[src/rtl/rifl_axis_upsizer.sv]
// AXI-Stream width upsizer: packs RATIO narrow beats into one wide beat with per-lane keep.
// Partial words are flushed on input tlast or after TIMEOUT idle cycles.
module rifl_axis_upsizer #(
  parameter int DWIDTH  = 32,
  parameter int RATIO   = 4,
  parameter int TIMEOUT = 64
) (
  input  logic                    clk,
  input  logic                    rst_n,
  input  logic [DWIDTH-1:0]       s_axis_tdata,
  input  logic                    s_axis_tvalid,
  input  logic                    s_axis_tlast,
  output logic                    s_axis_tready,
  output logic [DWIDTH*RATIO-1:0] m_axis_tdata,
  output logic [RATIO-1:0]        m_axis_tkeep,
  output logic                    m_axis_tlast,
  output logic                    m_axis_tvalid,
  input  logic                    m_axis_tready
);

  localparam int LCW = $clog2(RATIO);
  localparam int WW  = DWIDTH * RATIO;

  logic [WW-1:0]    acc_data;
  logic [LCW-1:0]   lane_cnt;
  logic             out_free;
  logic             s_accept;
  logic             completing;
  logic             flush;
  logic             load_out;
  logic [WW-1:0]    word_next;
  logic [RATIO-1:0] keep_next;

  assign out_free      = ~m_axis_tvalid | m_axis_tready;
  assign s_axis_tready = out_free;
  assign s_accept      = s_axis_tvalid & out_free;
  assign completing    = s_accept & (s_axis_tlast | (lane_cnt == LCW'(RATIO - 1)));
  assign load_out      = completing | flush;

  // Unused accumulator lanes are always zero, so the outgoing word needs no masking.
  always_comb begin
    word_next = acc_data;
    keep_next = '0;
    for (int i = 0; i < RATIO; i++) begin
      if (s_accept && (LCW'(i) == lane_cnt)) begin
        word_next[i*DWIDTH +: DWIDTH] = s_axis_tdata;
      end
      keep_next[i] = completing ? (LCW'(i) <= lane_cnt) : (LCW'(i) < lane_cnt);
    end
  end

  always_ff @(posedge clk or negedge rst_n) begin
    if (!rst_n) begin
      acc_data <= '0;
      lane_cnt <= '0;
    end else if (load_out) begin
      acc_data <= '0;
      lane_cnt <= '0;
    end else if (s_accept) begin
      acc_data <= word_next;
      lane_cnt <= lane_cnt + 1'b1;
    end
  end

  always_ff @(posedge clk or negedge rst_n) begin
    if (!rst_n) begin
      m_axis_tdata  <= '0;
      m_axis_tkeep  <= '0;
      m_axis_tlast  <= 1'b0;
      m_axis_tvalid <= 1'b0;
    end else if (load_out) begin
      m_axis_tdata  <= word_next;
      m_axis_tkeep  <= keep_next;
      m_axis_tlast  <= completing & s_axis_tlast;
      m_axis_tvalid <= 1'b1;
    end else if (m_axis_tready) begin
      m_axis_tvalid <= 1'b0;
    end
  end

  generate
    if (TIMEOUT > 0) begin : g_timeout
      localparam int TW = (TIMEOUT > 1) ? $clog2(TIMEOUT) : 1;
      logic [TW-1:0] idle_cnt;
      logic          idle_done;

      assign idle_done = (idle_cnt == TW'(TIMEOUT - 1));
      // Saturates at the terminal count so a blocked output flushes the moment it frees.
      assign flush     = idle_done & (lane_cnt != '0) & ~s_accept & out_free;

      always_ff @(posedge clk or negedge rst_n) begin
        if (!rst_n) begin
          idle_cnt <= '0;
        end else if (s_accept || (lane_cnt == '0) || flush) begin
          idle_cnt <= '0;
        end else if (!idle_done) begin
          idle_cnt <= idle_cnt + 1'b1;
        end
      end
    end else begin : g_no_timeout
      assign flush = 1'b0;
    end
  endgenerate

endmodule

[config.mk]
export PLATFORM = asap7
export DESIGN_NAME = rifl_axis_upsizer
export DESIGN_NICKNAME = d
export VERILOG_FILES = /design/src/rtl/rifl_axis_upsizer.sv
export SDC_FILE = /design/constraint.sdc
export NUM_CORES = 1
export LEC_CHECK = 0
export ABC_AREA = 1
export ABC_CLOCK_PERIOD_IN_PS = 760
export BUFFER_PORTS_ARGS = -buffer_cell BUFx2_ASAP7_75t_R
export CORE_ASPECT_RATIO = 0.9
export CORE_MARGIN = 1.2
export CORE_UTILIZATION = 40
export CORNER = TC
export CTS_CLUSTER_DIAMETER = 25
export DETAILED_ROUTE_END_ITERATION = 8
export PLACE_DENSITY = 0.67
export SYNTH_ARGS = -nofsm -noshare
export SYNTH_HDL_FRONTEND = slang
export SYNTH_SLANG_ARGS = --single-unit
[constraint.sdc]
# times in ps, capacitances in fF
create_clock -name clk -period 760 [get_ports clk]
set_input_delay 76 -clock clk [delete_from_list [all_inputs] [get_ports clk]]
set_output_delay 76 -clock clk [all_outputs]
set_load 2 [all_outputs]
==> PnR_summary.wiki, run 1 <==
{| class="wikitable"
! Metric !! Value
|-
| FF+latch count, synth || 270
|-
| Mapped Area || 207.8 um2
|-
| Class of the worst hold path || input pin to asynchronous set/reset pin
|-
| Maximum number of pins on one net before global-route repair || 143
|-
| Required time of the critical path || 834 ps
|-
| Placeable Area || 511.4 um2
|-
| Global route total overflow || 0
|-
| Leading register cell type out of synthesis || DFFASRHQNx1_ASAP7_75t_R
|-
| Routability cong. || 0.5358
|-
| Die area || 634.8 um2
|-
| Die X || 26.42 um
|-
| Sequential cell area fraction in the yosys report || 49.26%
|-
| Share of cells above drive strength 1 || 18.96%
|-
| Final nets || 1910
|-
| Vert. Die Dim || 24.02 um
|-
| Static Leakage || 161.9 nW
|-
| Setup repair after global routing missed its margin || no
|-
| Max-slew violation count || 59
|-
| Crit end category || register
|-
| Detailed Route Iter0 Violations || 232
|-
| Average wire length per cell after detail routing || 2.198 um
|-
| Number of synthesis warnings || 1
|-
| DP Cell Count || 2010
|-
| Final Routed Wirelength || 4.487 mm
|-
| Violations in the final reports || max-slew violations
|-
| Maximum count of clock buffers along a single path || 3
|-
| Dpl hpwl || 2.858 mm
|-
| Number of gates resized after cts || 0
|-
| Cell Rows || 79
|-
| Setup TNS after final layout || 0 ps
|-
| Final cell count without fillers || 2041
|-
| Clock slew seen by the registers of the worst setup and hold paths || 16 ps
|-
| Arrival time of data at the critical path endpoint || 619 ps
|-
| Type of the worst setup path || register to register
|-
| Reg2Reg Launch Point || lane_cnt[0]$_DFFE_PN0P_
|-
| Global-route total usage across every layer || 8.547%
|-
| VDD IR-drop max || 2.547 mV
|-
| Post-synthesis area per instance || 0.1388 um2
|-
| Global-route wire length before repair || 7.046 mm
|-
| Routed via count divided by cell count || 6.708
|-
| Switching power || 638.0 uW
|-
| Final number of hold-violating endpoints || 0
|-
| Clock latency reported for the late side of the worst-skew pair || 84 ps
|-
| Post-route DRC violation count || 0
|-
| Number of nets still failing antenna checks after routing || 0
|-
| Via count of the first global-routing pass || 12.56k
|-
| Power per cell area || 6671 nW/um2
|-
| Largest driver fanout on the critical path || 115
|-
| Async SR Flop Fraction || 100.0%
|-
| Clock share of power || 20.5%
|-
| First element of the critical path || lane_cnt[0]$_DFFE_PN0P_
|-
| Area growth from synthesis to final layout || 14.65%
|-
| Gate count of the mapped netlist || 1497
|-
| Starting Density || 40.63%
|-
| Fillers || 2657
|-
| Setup skew after layout || 7.396 ps
|-
| Routed M2 length || 1.921 mm
|-
| Period Utilization, post-route || 71.62%
|-
| CTS Root Cell || BUFx8_ASAP7_75t_R
|-
| First drt pass iteration count || 4
|-
| Total clock sinks || 270
|-
| M3 Routed Length || 2.017 mm
|-
| Post-CTS Setup Repair Bufs || 0
|-
| Highest achievable clock rate || 1.837 GHz
|-
| Number of port buffers || 171
|-
| Ports placed on the boundary || 172
|-
| Slew of the pin with the lowest slew margin || 386.7 ps
|-
| Detailed-routed wire length on M4 || 423 um
|-
| Core Util, Final || 46.58%
|-
| Startpoint Class || register
|-
| Diodes inserted || 0
|-
| TritonCTS clock tree || built
|-
| Part of the power in registers || 35.6%
|-
| CTS H-tree depth || 1
|-
| Shortest period the worst path allows || 544.3 ps
|-
| Count of unique library cells instantiated by Yosys || 22
|-
| Clock buffer count from CTS || 17
|-
| Vias after detailed routing || 13.69k
|-
| Max capacitance violation total || 0
|-
| Normalized max-slew margin || -20.84%
|-
| Status || finished with violations
|-
| Sw Ratio || 40.15%
|-
| Number of setup violations in the final report || 0
|-
| Int Pwr || 951.0 uW
|-
| Comb power frac || 43.9%
|}
==> state kept, by name (all words and copies together), names as in the netlist <==
signal              cells
m_axis_tlast            1
acc_data              128
m_axis_tkeep            4
m_axis_tdata          128
g_timeout.idle_cnt      6
lane_cnt                2
m_axis_tvalid           1
==> worst max-delay path: stages (launching register included) <==
cell and delay [ps]:
DFFASRHQNx1_ASAP7_75t_R 95, NAND2x2_ASAP7_75t_R 27, OAI21x1_ASAP7_75t_R 28, NOR3x2_ASAP7_75t_R 87, NOR2x1_ASAP7_75t_R 53, BUFx6f_ASAP7_75t_R 43
NAND2x1_ASAP7_75t_R 60, NAND2x1_ASAP7_75t_R 14
==> cell usage in the layout, fill, tap and decap left out <==
cell type / count
INVx1_ASAP7_75t_R: 301
BUFx24_ASAP7_75t_R: 1
XOR2x2_ASAP7_75t_R: 2
BUFx10_ASAP7_75t_R: 5
NAND2x1_ASAP7_75t_R: 267
NOR2x2_ASAP7_75t_R: 2
BUFx6f_ASAP7_75t_R: 3
DFFASRHQNx1_ASAP7_75t_R: 270
INVx4_ASAP7_75t_R: 1
BUFx8_ASAP7_75t_R: 9
NAND3x1_ASAP7_75t_R: 1
TIEHIx1_ASAP7_75t_R: 270
AOI21x1_ASAP7_75t_R: 3
BUFx2_ASAP7_75t_R: 175
AND2x2_ASAP7_75t_R: 129
NOR3x2_ASAP7_75t_R: 1
NAND2x2_ASAP7_75t_R: 1
OAI21x1_ASAP7_75t_R: 401
OR3x1_ASAP7_75t_R: 6
AO221x1_ASAP7_75t_R: 1
BUFx3_ASAP7_75t_R: 9
NOR2x1_ASAP7_75t_R: 5
XNOR2x2_ASAP7_75t_R: 2
INVx3_ASAP7_75t_R: 2
INVx2_ASAP7_75t_R: 1
BUFx16f_ASAP7_75t_R: 14
AO21x1_ASAP7_75t_R: 1
==> stage by stage <==
stage / worst slack [ps] / cell area (um2) / hold slack, ps / total power [mW]
2_1_floorplan: 447.0 / 219.5 / 53.90 / 1.127
3_3_place_gp: 267.2 / 231.0 / 55.85 / 1.271
3_5_place_dp: 258.7 / 231.0 / 55.48 / 1.278
4_1_cts: 264.5 / 237.7 / 7.307 / 1.604
5_1_grt: 249.7 / 238.2 / 12.86 / 1.656
6_report: 215.7 / 238.2 / 13.35 / 1.589
==> Yosys cell counts, types with 2 or more instances <==
cell / number / share of area [%]
AND2x2_ASAP7_75t_R: 129 / 5.4
AOI21x1_ASAP7_75t_R: 3 / 0.17
BUFx2_ASAP7_75t_R: 85 / 3.0
BUFx3_ASAP7_75t_R: 12 / 0.51
BUFx4_ASAP7_75t_R: 3 / 0.15
DFFASRHQNx1_ASAP7_75t_R: 270 / 49
INVx1_ASAP7_75t_R: 302 / 6.4
NAND2x1_ASAP7_75t_R: 267 / 11
NOR2x1_ASAP7_75t_R: 5 / 0.21
NOR2x2_ASAP7_75t_R: 2 / 0.14
OAI21x1_ASAP7_75t_R: 401 / 23
OR3x1_ASAP7_75t_R: 6 / 0.25
XNOR2x2_ASAP7_75t_R: 2 / 0.15
XOR2x2_ASAP7_75t_R: 2 / 0.15
==> what timing repair did <==
item / in CTS / in global routing
hold endpoints to repair: 0 / 24
hold buffers: 0 / 1
setup endpoints to repair: 0 / 0
==> logic make-up after synthesis <==
kind of cell           share of synthesized area [%]
AND/OR/NAND/NOR                                17.56
XOR/XNOR                                      0.3088
other                                        0.02105
flip-flops                                     49.26
AO/OA/AOI/OAI                                  22.79
buffers and inverters                          10.06
==> per-layer routing <==
metal	vias to the layer above	GRT usage [%]	part of all wire [%]
M5	0	1.461	2.7
M7	-	0	0
M2	7856	22.24	43
M4	119	2.410	9.4
M1	4991	-	-
M6	0	0	0
M3	726	16.01	45
==> path summary, 6_finish.rpt <==
| path | endpoint | depth (start not counted) | slack [ps] |
|---|---|---|---|
| worst max-delay path | m_axis_tdata[42]$_DFFE_PN0P_ | 7 | 216 |
| worst min-delay path | m_axis_tdata[106]$_DFFE_PN0P_ | 2 | 13 |
| worst max register to register | m_axis_tdata[42]$_DFFE_PN0P_ | 7 | 216 |
| worst min register to register | m_axis_tkeep[0]$_DFFE_PN0P_ | 1 | 55 |
| max in group asynchronous | acc_data[23]$_DFFE_PN0P_ | 3 | 591 |
| min in group clk | m_axis_tlast$_DFFE_PN0P_ | 3 | 26 |
==> layout make-up <==
class | count | area, um2 | share of cell area [%]
timing repair buffer | 188 | 14.92 | 6.261
sequential | 270 | 102.4 | 42.96
clock inverter | 1 | 0.07290 | 0.03060
multi-input combinational | 822 | 84.49 | 35.47
inverter | 304 | 13.38 | 5.618
tap | 158 | 4.607 | 1.934
tie | 270 | 11.81 | 4.957
clock buffer | 28 | 6.590 | 2.766
==> power groups by stage <==
| stage | Combinational [mW] | Sequential, mW | Clock (mW) |
|---|---|---|---|
| after CTS | 0.705 | 0.567 | 0.331 |
| after global placement | 0.696 | 0.574 | 0 |
| final | 0.697 | 0.566 | 0.326 |
| after global routing | 0.741 | 0.572 | 0.343 |
| after detailed placement | 0.703 | 0.575 | 0 |
| after floorplan | 0.559 | 0.568 | 0 |
Note: power is estimated with default switching activity, not from simulation.
==> run 2, diff against run 1 <==
--- a/config.mk
+++ b/config.mk
@@ -6,7 +6,7 @@
 export NUM_CORES = 1
 export LEC_CHECK = 0
 export ABC_AREA = 1
-export ABC_CLOCK_PERIOD_IN_PS = 760
+export ABC_CLOCK_PERIOD_IN_PS = 450
 export BUFFER_PORTS_ARGS = -buffer_cell BUFx2_ASAP7_75t_R
 export CORE_ASPECT_RATIO = 0.9
 export CORE_MARGIN = 1.2
@@ -14,7 +14,7 @@
 export CORNER = TC
 export CTS_CLUSTER_DIAMETER = 25
 export DETAILED_ROUTE_END_ITERATION = 8
-export PLACE_DENSITY = 0.67
+export PLACE_DENSITY = 0.69
 export SYNTH_ARGS = -nofsm -noshare
 export SYNTH_HDL_FRONTEND = slang
 export SYNTH_SLANG_ARGS = --single-unit
==> constraint.sdc (replaced) <==
# times in ps, capacitances in fF
create_clock -name clk -period 450 [get_ports clk]
set_input_delay 45 -clock clk [delete_from_list [all_inputs] [get_ports clk]]
set_output_delay 45 -clock clk [all_outputs]
set_load 2 [all_outputs]
==> run 2 against run 1 <==
The run ends with max-slew violations, negative setup slack unresolved. Via count rose by 0.88%. Setup slack worse by 220 ps. Sequential cell count unchanged. Global-route usage grew 0.092 points. Routed wire length up 1.8%. Critical path type unchanged. Critical endpoint is now m_axis_tdata[71]$_DFFE_PN0P_.
==> PnR_summary.wiki, run 2 (same netlist as run 1, synthesis figures left out) <==
{| class="wikitable"
! Metric !! Value
|-
| Die X || 26.42 um
|-
| Largest driver fanout on the critical path || 120
|-
| Cell Rows || 79
|-
| Via count of the first global-routing pass || 12.44k
|-
| Die area || 634.8 um2
|-
| CTS Root Cell || BUFx8_ASAP7_75t_R
|-
| Post-CTS Hold Buffers || 4
|-
| Number of gates resized after cts || 0
|-
| Max capacitance violation total || 0
|-
| Detailed-routed wire length on M4 || 436 um
|-
| First drt pass iteration count || 4
|-
| Share of cells above drive strength 1 || 19.17%
|-
| Starting Density || 40.63%
|-
| Status || finished with violations
|-
| Post-route DRC violation count || 0
|-
| Delay contributed by the slowest stage of the critical path || 67 ps
|-
| Vert. Die Dim || 24.02 um
|-
| Crit end category || register
|-
| Diodes inserted || 0
|-
| Normalized max-slew margin || -16.19%
|-
| Slew of the pin with the lowest slew margin || 371.8 ps
|-
| Global route total overflow || 0
|-
| Maximum count of clock buffers along a single path || 3
|-
| Maximum number of pins on one net before global-route repair || 132
|-
| Dpl hpwl || 2.959 mm
|-
| TritonCTS clock tree || built
|-
| Final number of hold-violating endpoints || 0
|-
| Shortest period the worst path allows || 450.0 ps
|-
| Clock latency reported for the late side of the worst-skew pair || 86 ps
|-
| Ports placed on the boundary || 172
|-
| Startpoint Class || register
|-
| Routed M2 length || 1.879 mm
|-
| Clock slew seen by the registers of the worst setup and hold paths || 18 ps
|-
| Commonest non-fill, non-tap cells in the layout || 401 x OAI21x1_ASAP7_75t_R, 301 x INVx1_ASAP7_75t_R, 270 x DFFASRHQNx1_ASAP7_75t_R, 270 x TIEHIx1_ASAP7_75t_R, 267 x NAND2x1_ASAP7_75t_R
|-
| Overall power consumption || 2.672 mW
|-
| Vias after detailed routing || 13.81k
|-
| Global-route total usage across every layer || 8.639%
|-
| Total clock sinks || 270
|-
| Global-route wire length before repair || 7.094 mm
|-
| Number of port buffers || 171
|-
| CTS H-tree depth || 1
|-
| Arrival time of data at the critical path endpoint || 524 ps
|-
| Class of the worst hold path || input pin to asynchronous set/reset pin
|-
| Period Utilization, post-route || 100.0%
|-
| Most common library cell in the layout ignoring fill and taps || OAI21x1_ASAP7_75t_R
|-
| Ordered cell list for the critical path || NOR2x2 > NOR2x2 > INVx4 > AOI21x1 > NOR2x1 > BUFx24 > NAND2x1 > NAND2x1
|-
| M3 Routed Length || 2.115 mm
|-
| Placeable Area || 511.4 um2
|-
| Highest achievable clock rate || 2.222 GHz
|-
| Non-Filler Cell Area, Final || 238.6 um2
|-
| Violations in the final reports || max-slew violations, negative setup slack
|-
| Routed via count divided by cell count || 6.751
|-
| Detailed Route Iter0 Violations || 262
|-
| Number of setup violations in the final report || 1
|-
| Regs by FF count || acc_data (128), m_axis_tdata (128), g_timeout.idle_cnt (6)
|-
| Static Leakage || 162.8 nW
|-
| Max-slew violation count || 72
|-
| Post-CTS Setup Repair Bufs || 0
|-
| Clock buffer count from CTS || 17
|-
| Final Routed Wirelength || 4.570 mm
|-
| Slack of the critical path || -0.02115 ps
|-
| Required time of the critical path || 524 ps
|-
| Minimum setup slack among reg-to-reg paths || -0.02 ps
|-
| Setup skew after layout || 8.374 ps
|-
| Final nets || 1917
|-
| Power per cell area || 11200 nW/um2
|-
| Average wire length per cell after detail routing || 2.234 um
|-
| Setup repair after global routing missed its margin || no
|-
| Area growth from synthesis to final layout || 14.85%
|-
| Routability cong. || 0.5403
|-
| Crit path max-delay cell type || DFFASRHQNx1_ASAP7_75t_R
|-
| Type of the worst setup path || register to register
|-
| Post-place instance area || 232.1 um2
|-
| VDD IR-drop max || 4.787 mV
|-
| Number of nets still failing antenna checks after routing || 0
|}
## run 2: critical path: cells and delay by family (launching register included)
family | cells | cell delay [ps]
simple gates | 5 | 175
compound gates | 1 | 24
flops | 1 | 67
buf+inv | 2 | 63
## run 2: per-stage QoR
step | utilization [%] | std cells | setup WS (ps) | hold slack, ps | TNS, ps
finish | 46.66 | 2046 | -0.02115 | 11.36 | -0.02115
global route | 46.66 | 2046 | 22.89 | 9.093 | 0
CTS | 46.66 | 2046 | 79.43 | 8.632 | 0
detailed placement | 45.39 | 2015 | 78.66 | 55.72 | 0
global placement | 45.39 | 2015 | 84.80 | 56.29 | 0
floorplan | - | 1766 | 139.4 | 23.84 | 0
## run 2: cell type report
type	instances	area, um2
Timing Repair Buffer	195	15.78
Clock inverter	4	0.4374
Tap cell	158	4.607
Clock buffer	23	5.788
Tie cell	270	11.81
Multi-Input combinational cell	822	84.49
Fill cell	2645	272.8
Sequential cell	270	102.4
Inverter	304	13.38
## run 2: path summary, 6_finish.rpt
kind	cells past startpoint	to	start
min in group clk	4	m_axis_tlast$_DFFE_PN0P_	s_axis_tlast
hold / removal	3	acc_data[101]$_DFFE_PN0P_	rst_n
setup / recovery	8	m_axis_tdata[71]$_DFFE_PN0P_	m_axis_tvalid$_DFFE_PN0P_
max in group asynchronous	4	m_axis_tdata[26]$_DFFE_PN0P_	rst_n
hold reg to reg	1	m_axis_tkeep[0]$_DFFE_PN0P_	m_axis_tkeep[0]$_DFFE_PN0P_
setup reg to reg	8	m_axis_tdata[71]$_DFFE_PN0P_	m_axis_tvalid$_DFFE_PN0P_
## run 2: power breakdown
part	internal, mW	switching, mW
sequential	0.883	0.0730
combinational	0.425	0.765
clock	0.273	0.254
## run 2: routing by layer
layer  share of wire [%]  up-vias  global-route usage, %
M1                     -     5003                      -
M2                    41     7908                  22.30
M3                    46      783                  16.46
M4                   9.5      119                  2.217
M5                   3.0        0                  1.523
M6                     0        0                      0
M7                     0        -                      0
==> run 3, diff against run 2 <==
--- a/config.mk
+++ b/config.mk
@@ -5,7 +5,7 @@
 export SDC_FILE = /design/constraint.sdc
 export NUM_CORES = 1
 export LEC_CHECK = 0
-export ABC_AREA = 1
+export ABC_AREA = 0
 export ABC_CLOCK_PERIOD_IN_PS = 450
 export BUFFER_PORTS_ARGS = -buffer_cell BUFx2_ASAP7_75t_R
 export CORE_ASPECT_RATIO = 0.9
==> run 3 against run 2 <==
The flow now finishes without violations. Via count up 8.5%. Synthesized cell count down 8.5%. Setup slack better by 26 ps. Sequential cell count did not move. Register-to-register slack better by 26 ps. Fmax grew 6.2%.
==> PnR_summary.wiki, run 3 <==
{| class="wikitable"
! Metric !! Value
|-
| Portion of synthesized cell area occupied by the leading cell type || 48.13%
|-
| Post-CTS Setup Repair Bufs || 0
|-
| Dpl hpwl || 3.437 mm
|-
| Final nets || 1801
|-
| Leading register cell type out of synthesis || DFFASRHQNx1_ASAP7_75t_R
|-
| Commonest non-fill, non-tap cells in the layout || 270 x DFFASRHQNx1_ASAP7_75t_R, 270 x TIEHIx1_ASAP7_75t_R, 265 x INVx1_ASAP7_75t_R
|-
| Period Utilization, post-route || 94.14%
|-
| Ports placed on the boundary || 172
|-
| Reg2Reg Launch Point || g_timeout.idle_cnt[0]$_DFFE_PN0P_
|-
| Post-synthesis share of cell area spent on full adders, half adders and majority gates || 0%
|-
| Routability cong. || 0.5589
|-
| Detailed Route Iter0 Violations || 431
|-
| CP delay by family, top || compound AO/OA/AOI/OAI gates
|-
| Vias after detailed routing || 14.99k
|-
| Maximum count of clock buffers along a single path || 3
|-
| Type of the worst setup path || register to register
|-
| Largest driver fanout on the critical path || 96
|-
| Starting Density || 40.60%
|-
| Top cell types by occurrence after synthesis || 270 x DFFASRHQNx1_ASAP7_75t_R, 266 x INVx1_ASAP7_75t_R, 135 x AO21x1_ASAP7_75t_R
|-
| Static Leakage || 154.0 nW
|-
| Number of nets still failing antenna checks after routing || 0
|-
| Shortest period the worst path allows || 423.6 ps
|-
| Average wire length per cell after detail routing || 2.715 um
|-
| VDD IR-drop max || 3.878 mV
|-
| Global-route wire length before repair || 7.919 mm
|-
| Top area cells in the synthesized netlist || DFFASRHQNx1_ASAP7_75t_R 48%, AO31x2_ASAP7_75t_R 14%, OA21x2_ASAP7_75t_R 6.4%
|-
| Number of setup violations in the final report || 0
|-
| Number of gates resized after cts || 0
|-
| Worst path bufs/invs || 1
|-
| Delay contributed by the slowest stage of the critical path || 80 ps
|-
| Global route total overflow || 0
|-
| Number of synthesis warnings || 1
|-
| Post-CTS Hold Buffers || 36
|-
| Total clock sinks || 270
|-
| Normalized max-slew margin || 12.59%
|-
| Regs by FF count || acc_data (128), m_axis_tdata (128), g_timeout.idle_cnt (6)
|-
| Count of unique library cells instantiated by Yosys || 28
|-
| Core Util, Final || 46.51%
|-
| Die X || 26.70 um
|-
| Highest achievable clock rate || 2.361 GHz
|-
| Required time of the critical path || 513 ps
|-
| Ordered cell list for the critical path || OR5x1 > OAI21x1 > BUFx24 > AO31x2 > OA21x2
|-
| Class of the worst hold path || input pin to asynchronous set/reset pin
|-
| Cell Rows || 80
|-
| FF+latch count, synth || 270
|-
| First drt pass iteration count || 4
|-
| Area growth from synthesis to final layout || 14.54%
|-
| Status || finished, final reports clean
|-
| Die area || 648.2 um2
|-
| Max-slew violation count || 0
|-
| Vert. Die Dim || 24.27 um
|-
| Setup TNS after final layout || 0 ps
|-
| Fraction of synthesized cell area in xor and xnor cells || 0.1508%
|-
| Fillers || 2552
|-
| Post-synthesis area per instance || 0.1552 um2
|-
| Largest family of logic cells by synthesized area || compound AO/OA/AOI/OAI gates
|-
| Final Routed Wirelength || 5.243 mm
|-
| Share of cells above drive strength 1 || 31.90%
|-
| Reg-to-Reg End || m_axis_tdata[60]$_DFFE_PN0P_
|-
| Setup repair after global routing missed its margin || no
|-
| Routed via count divided by cell count || 7.763
|-
| CTS H-tree depth || 1
|-
| Complex-gate fraction of the synthesized area || 34.15%
|-
| Setup skew after layout || 9.569 ps
|-
| Yosys top cell by area || DFFASRHQNx1_ASAP7_75t_R
|-
| Sequential cell area fraction in the yosys report || 48.13%
|-
| Via count of the first global-routing pass || 13.09k
|-
| Diodes inserted || 0
|-
| Number of port buffers || 171
|-
| Post-route DRC violation count || 0
|-
| Clock latency reported for the late side of the worst-skew pair || 87 ps
|-
| Minimum setup slack among reg-to-reg paths || 26 ps
|-
| Arrival time of data at the critical path endpoint || 486 ps
|-
| Mapped Area || 212.6 um2
|-
| Maximum number of pins on one net before global-route repair || 115
|-
| Global-route total usage across every layer || 9.557%
|-
| Power per cell area || 10660 nW/um2
|-
| Post-place instance area || 234.8 um2
|-
| CTS Root Cell || BUFx8_ASAP7_75t_R
|-
| Max capacitance violation total || 0
|-
| Gate count of the mapped netlist || 1370
|-
| TritonCTS clock tree || built
|-
| Reg2reg path depth || 5
|-
| Non-Filler Cell Area, Final || 243.6 um2
|-
| Startpoint Class || register
|-
| Slew of the pin with the lowest slew margin || 279.7 ps
|-
| Crit path max-delay cell type || DFFASRHQNx1_ASAP7_75t_R
|-
| Crit end category || register
|-
| Async SR Flop Fraction || 100.0%
|-
| Count leader, synth || DFFASRHQNx1_ASAP7_75t_R
|-
| Placeable Area || 523.7 um2
|-
| Simple-Gate Fraction of Synth Area || 7.336%
|-
| Clock slew seen by the registers of the worst setup and hold paths || 19 ps
|-
| Clock buffer count from CTS || 17
|-
| Final number of hold-violating endpoints || 0
|}
==> run 3: cell types whose count changed in the layout (fill, tap and decap cells not counted), sizes merged, moves of 70 or more <==
cell and change:
AO22 +97, AO21 +134, NAND2 -259, AND3 +70, AND2 -92, AO31 +128
OAI21 -398, OA21 +134
==> run 3: worst register-to-register path: stages (launching register included) <==
cell	delay [ps]
DFFASRHQNx1_ASAP7_75t_R	80
OR5x1_ASAP7_75t_R	76
OAI21x1_ASAP7_75t_R	40
BUFx24_ASAP7_75t_R	46
AO31x2_ASAP7_75t_R	137
OA21x2_ASAP7_75t_R	22
==> run 3: power by group <==
part	total, mW	internal (mW)	switching (mW)
clock	0.524	0.277	0.247
combinational	1.16	0.532	0.627
sequential	0.913	0.846	0.0673
total	2.60	1.66	0.941
==> run 3: metal layers <==
| layer | track usage (%) | vias to the layer above | wire length (um) |
|---|---|---|---|
| M5 | 1.544 | 0 | 131 |
| M4 | 3.004 | 137 | 669 |
| M2 | 25.24 | 8592 | 2112 |
| M7 | 0 | - | 0 |
| M6 | 0 | 0 | 0 |
| M3 | 17.43 | 1101 | 2329 |
| M1 | - | 5160 | - |
==> run 3: final cells by class <==
cell class / instances / area, um2 / area share [%]
Sequential cell: 270 / 102.4 / 42.02
Multi-Input combinational cell: 704 / 88.54 / 36.35
Timing Repair Buffer: 234 / 18.37 / 7.543
Tie cell: 270 / 11.81 / 4.849
Inverter: 267 / 11.71 / 4.807
Clock buffer: 25 / 6.036 / 2.478
Tap cell: 160 / 4.666 / 1.916
Clock inverter: 1 / 0.07290 / 0.02993
==> run 3: cells by family (layout without fill, tap and decap cells) <==
group	after synthesis	after routing
XOR/XNOR	2	2
buffers and inverters	395	527
AO/OA/AOI/OAI	533	533
AND/OR/NAND/NOR	169	169
other	1	270
flip-flops	270	270
==> run 3: worst max-delay path by stage <==
stage	from	endpoint	depth (start not counted)
2_1_floorplan	g_timeout.idle_cnt[0]$_DFFE_PN0P_	m_axis_tdata[100]$_DFFE_PN0P_	7
3_3_place_gp	m_axis_tvalid$_DFFE_PN0P_	m_axis_tdata[29]$_DFFE_PN0P_	5
6_report	g_timeout.idle_cnt[0]$_DFFE_PN0P_	m_axis_tdata[60]$_DFFE_PN0P_	5
5_1_grt	g_timeout.idle_cnt[0]$_DFFE_PN0P_	m_axis_tdata[60]$_DFFE_PN0P_	5
4_1_cts	m_axis_tvalid$_DFFE_PN0P_	acc_data[37]$_DFFE_PN0P_	4
3_5_place_dp	m_axis_tvalid$_DFFE_PN0P_	acc_data[46]$_DFFE_PN0P_	4
==> run 3: stage by stage <==
stage,total power [mW],hold WS [ps],setup WS (ps),instances
3_5_place_dp,2.079,55.30,89.93,1869
3_3_place_gp,2.072,56.54,97.02,1869
5_1_grt,2.688,5.843,32.79,1931
6_report,2.597,2.514,26.39,1931
4_1_cts,2.608,7.760,84.90,1931
2_1_floorplan,1.787,23.84,132.7,1639
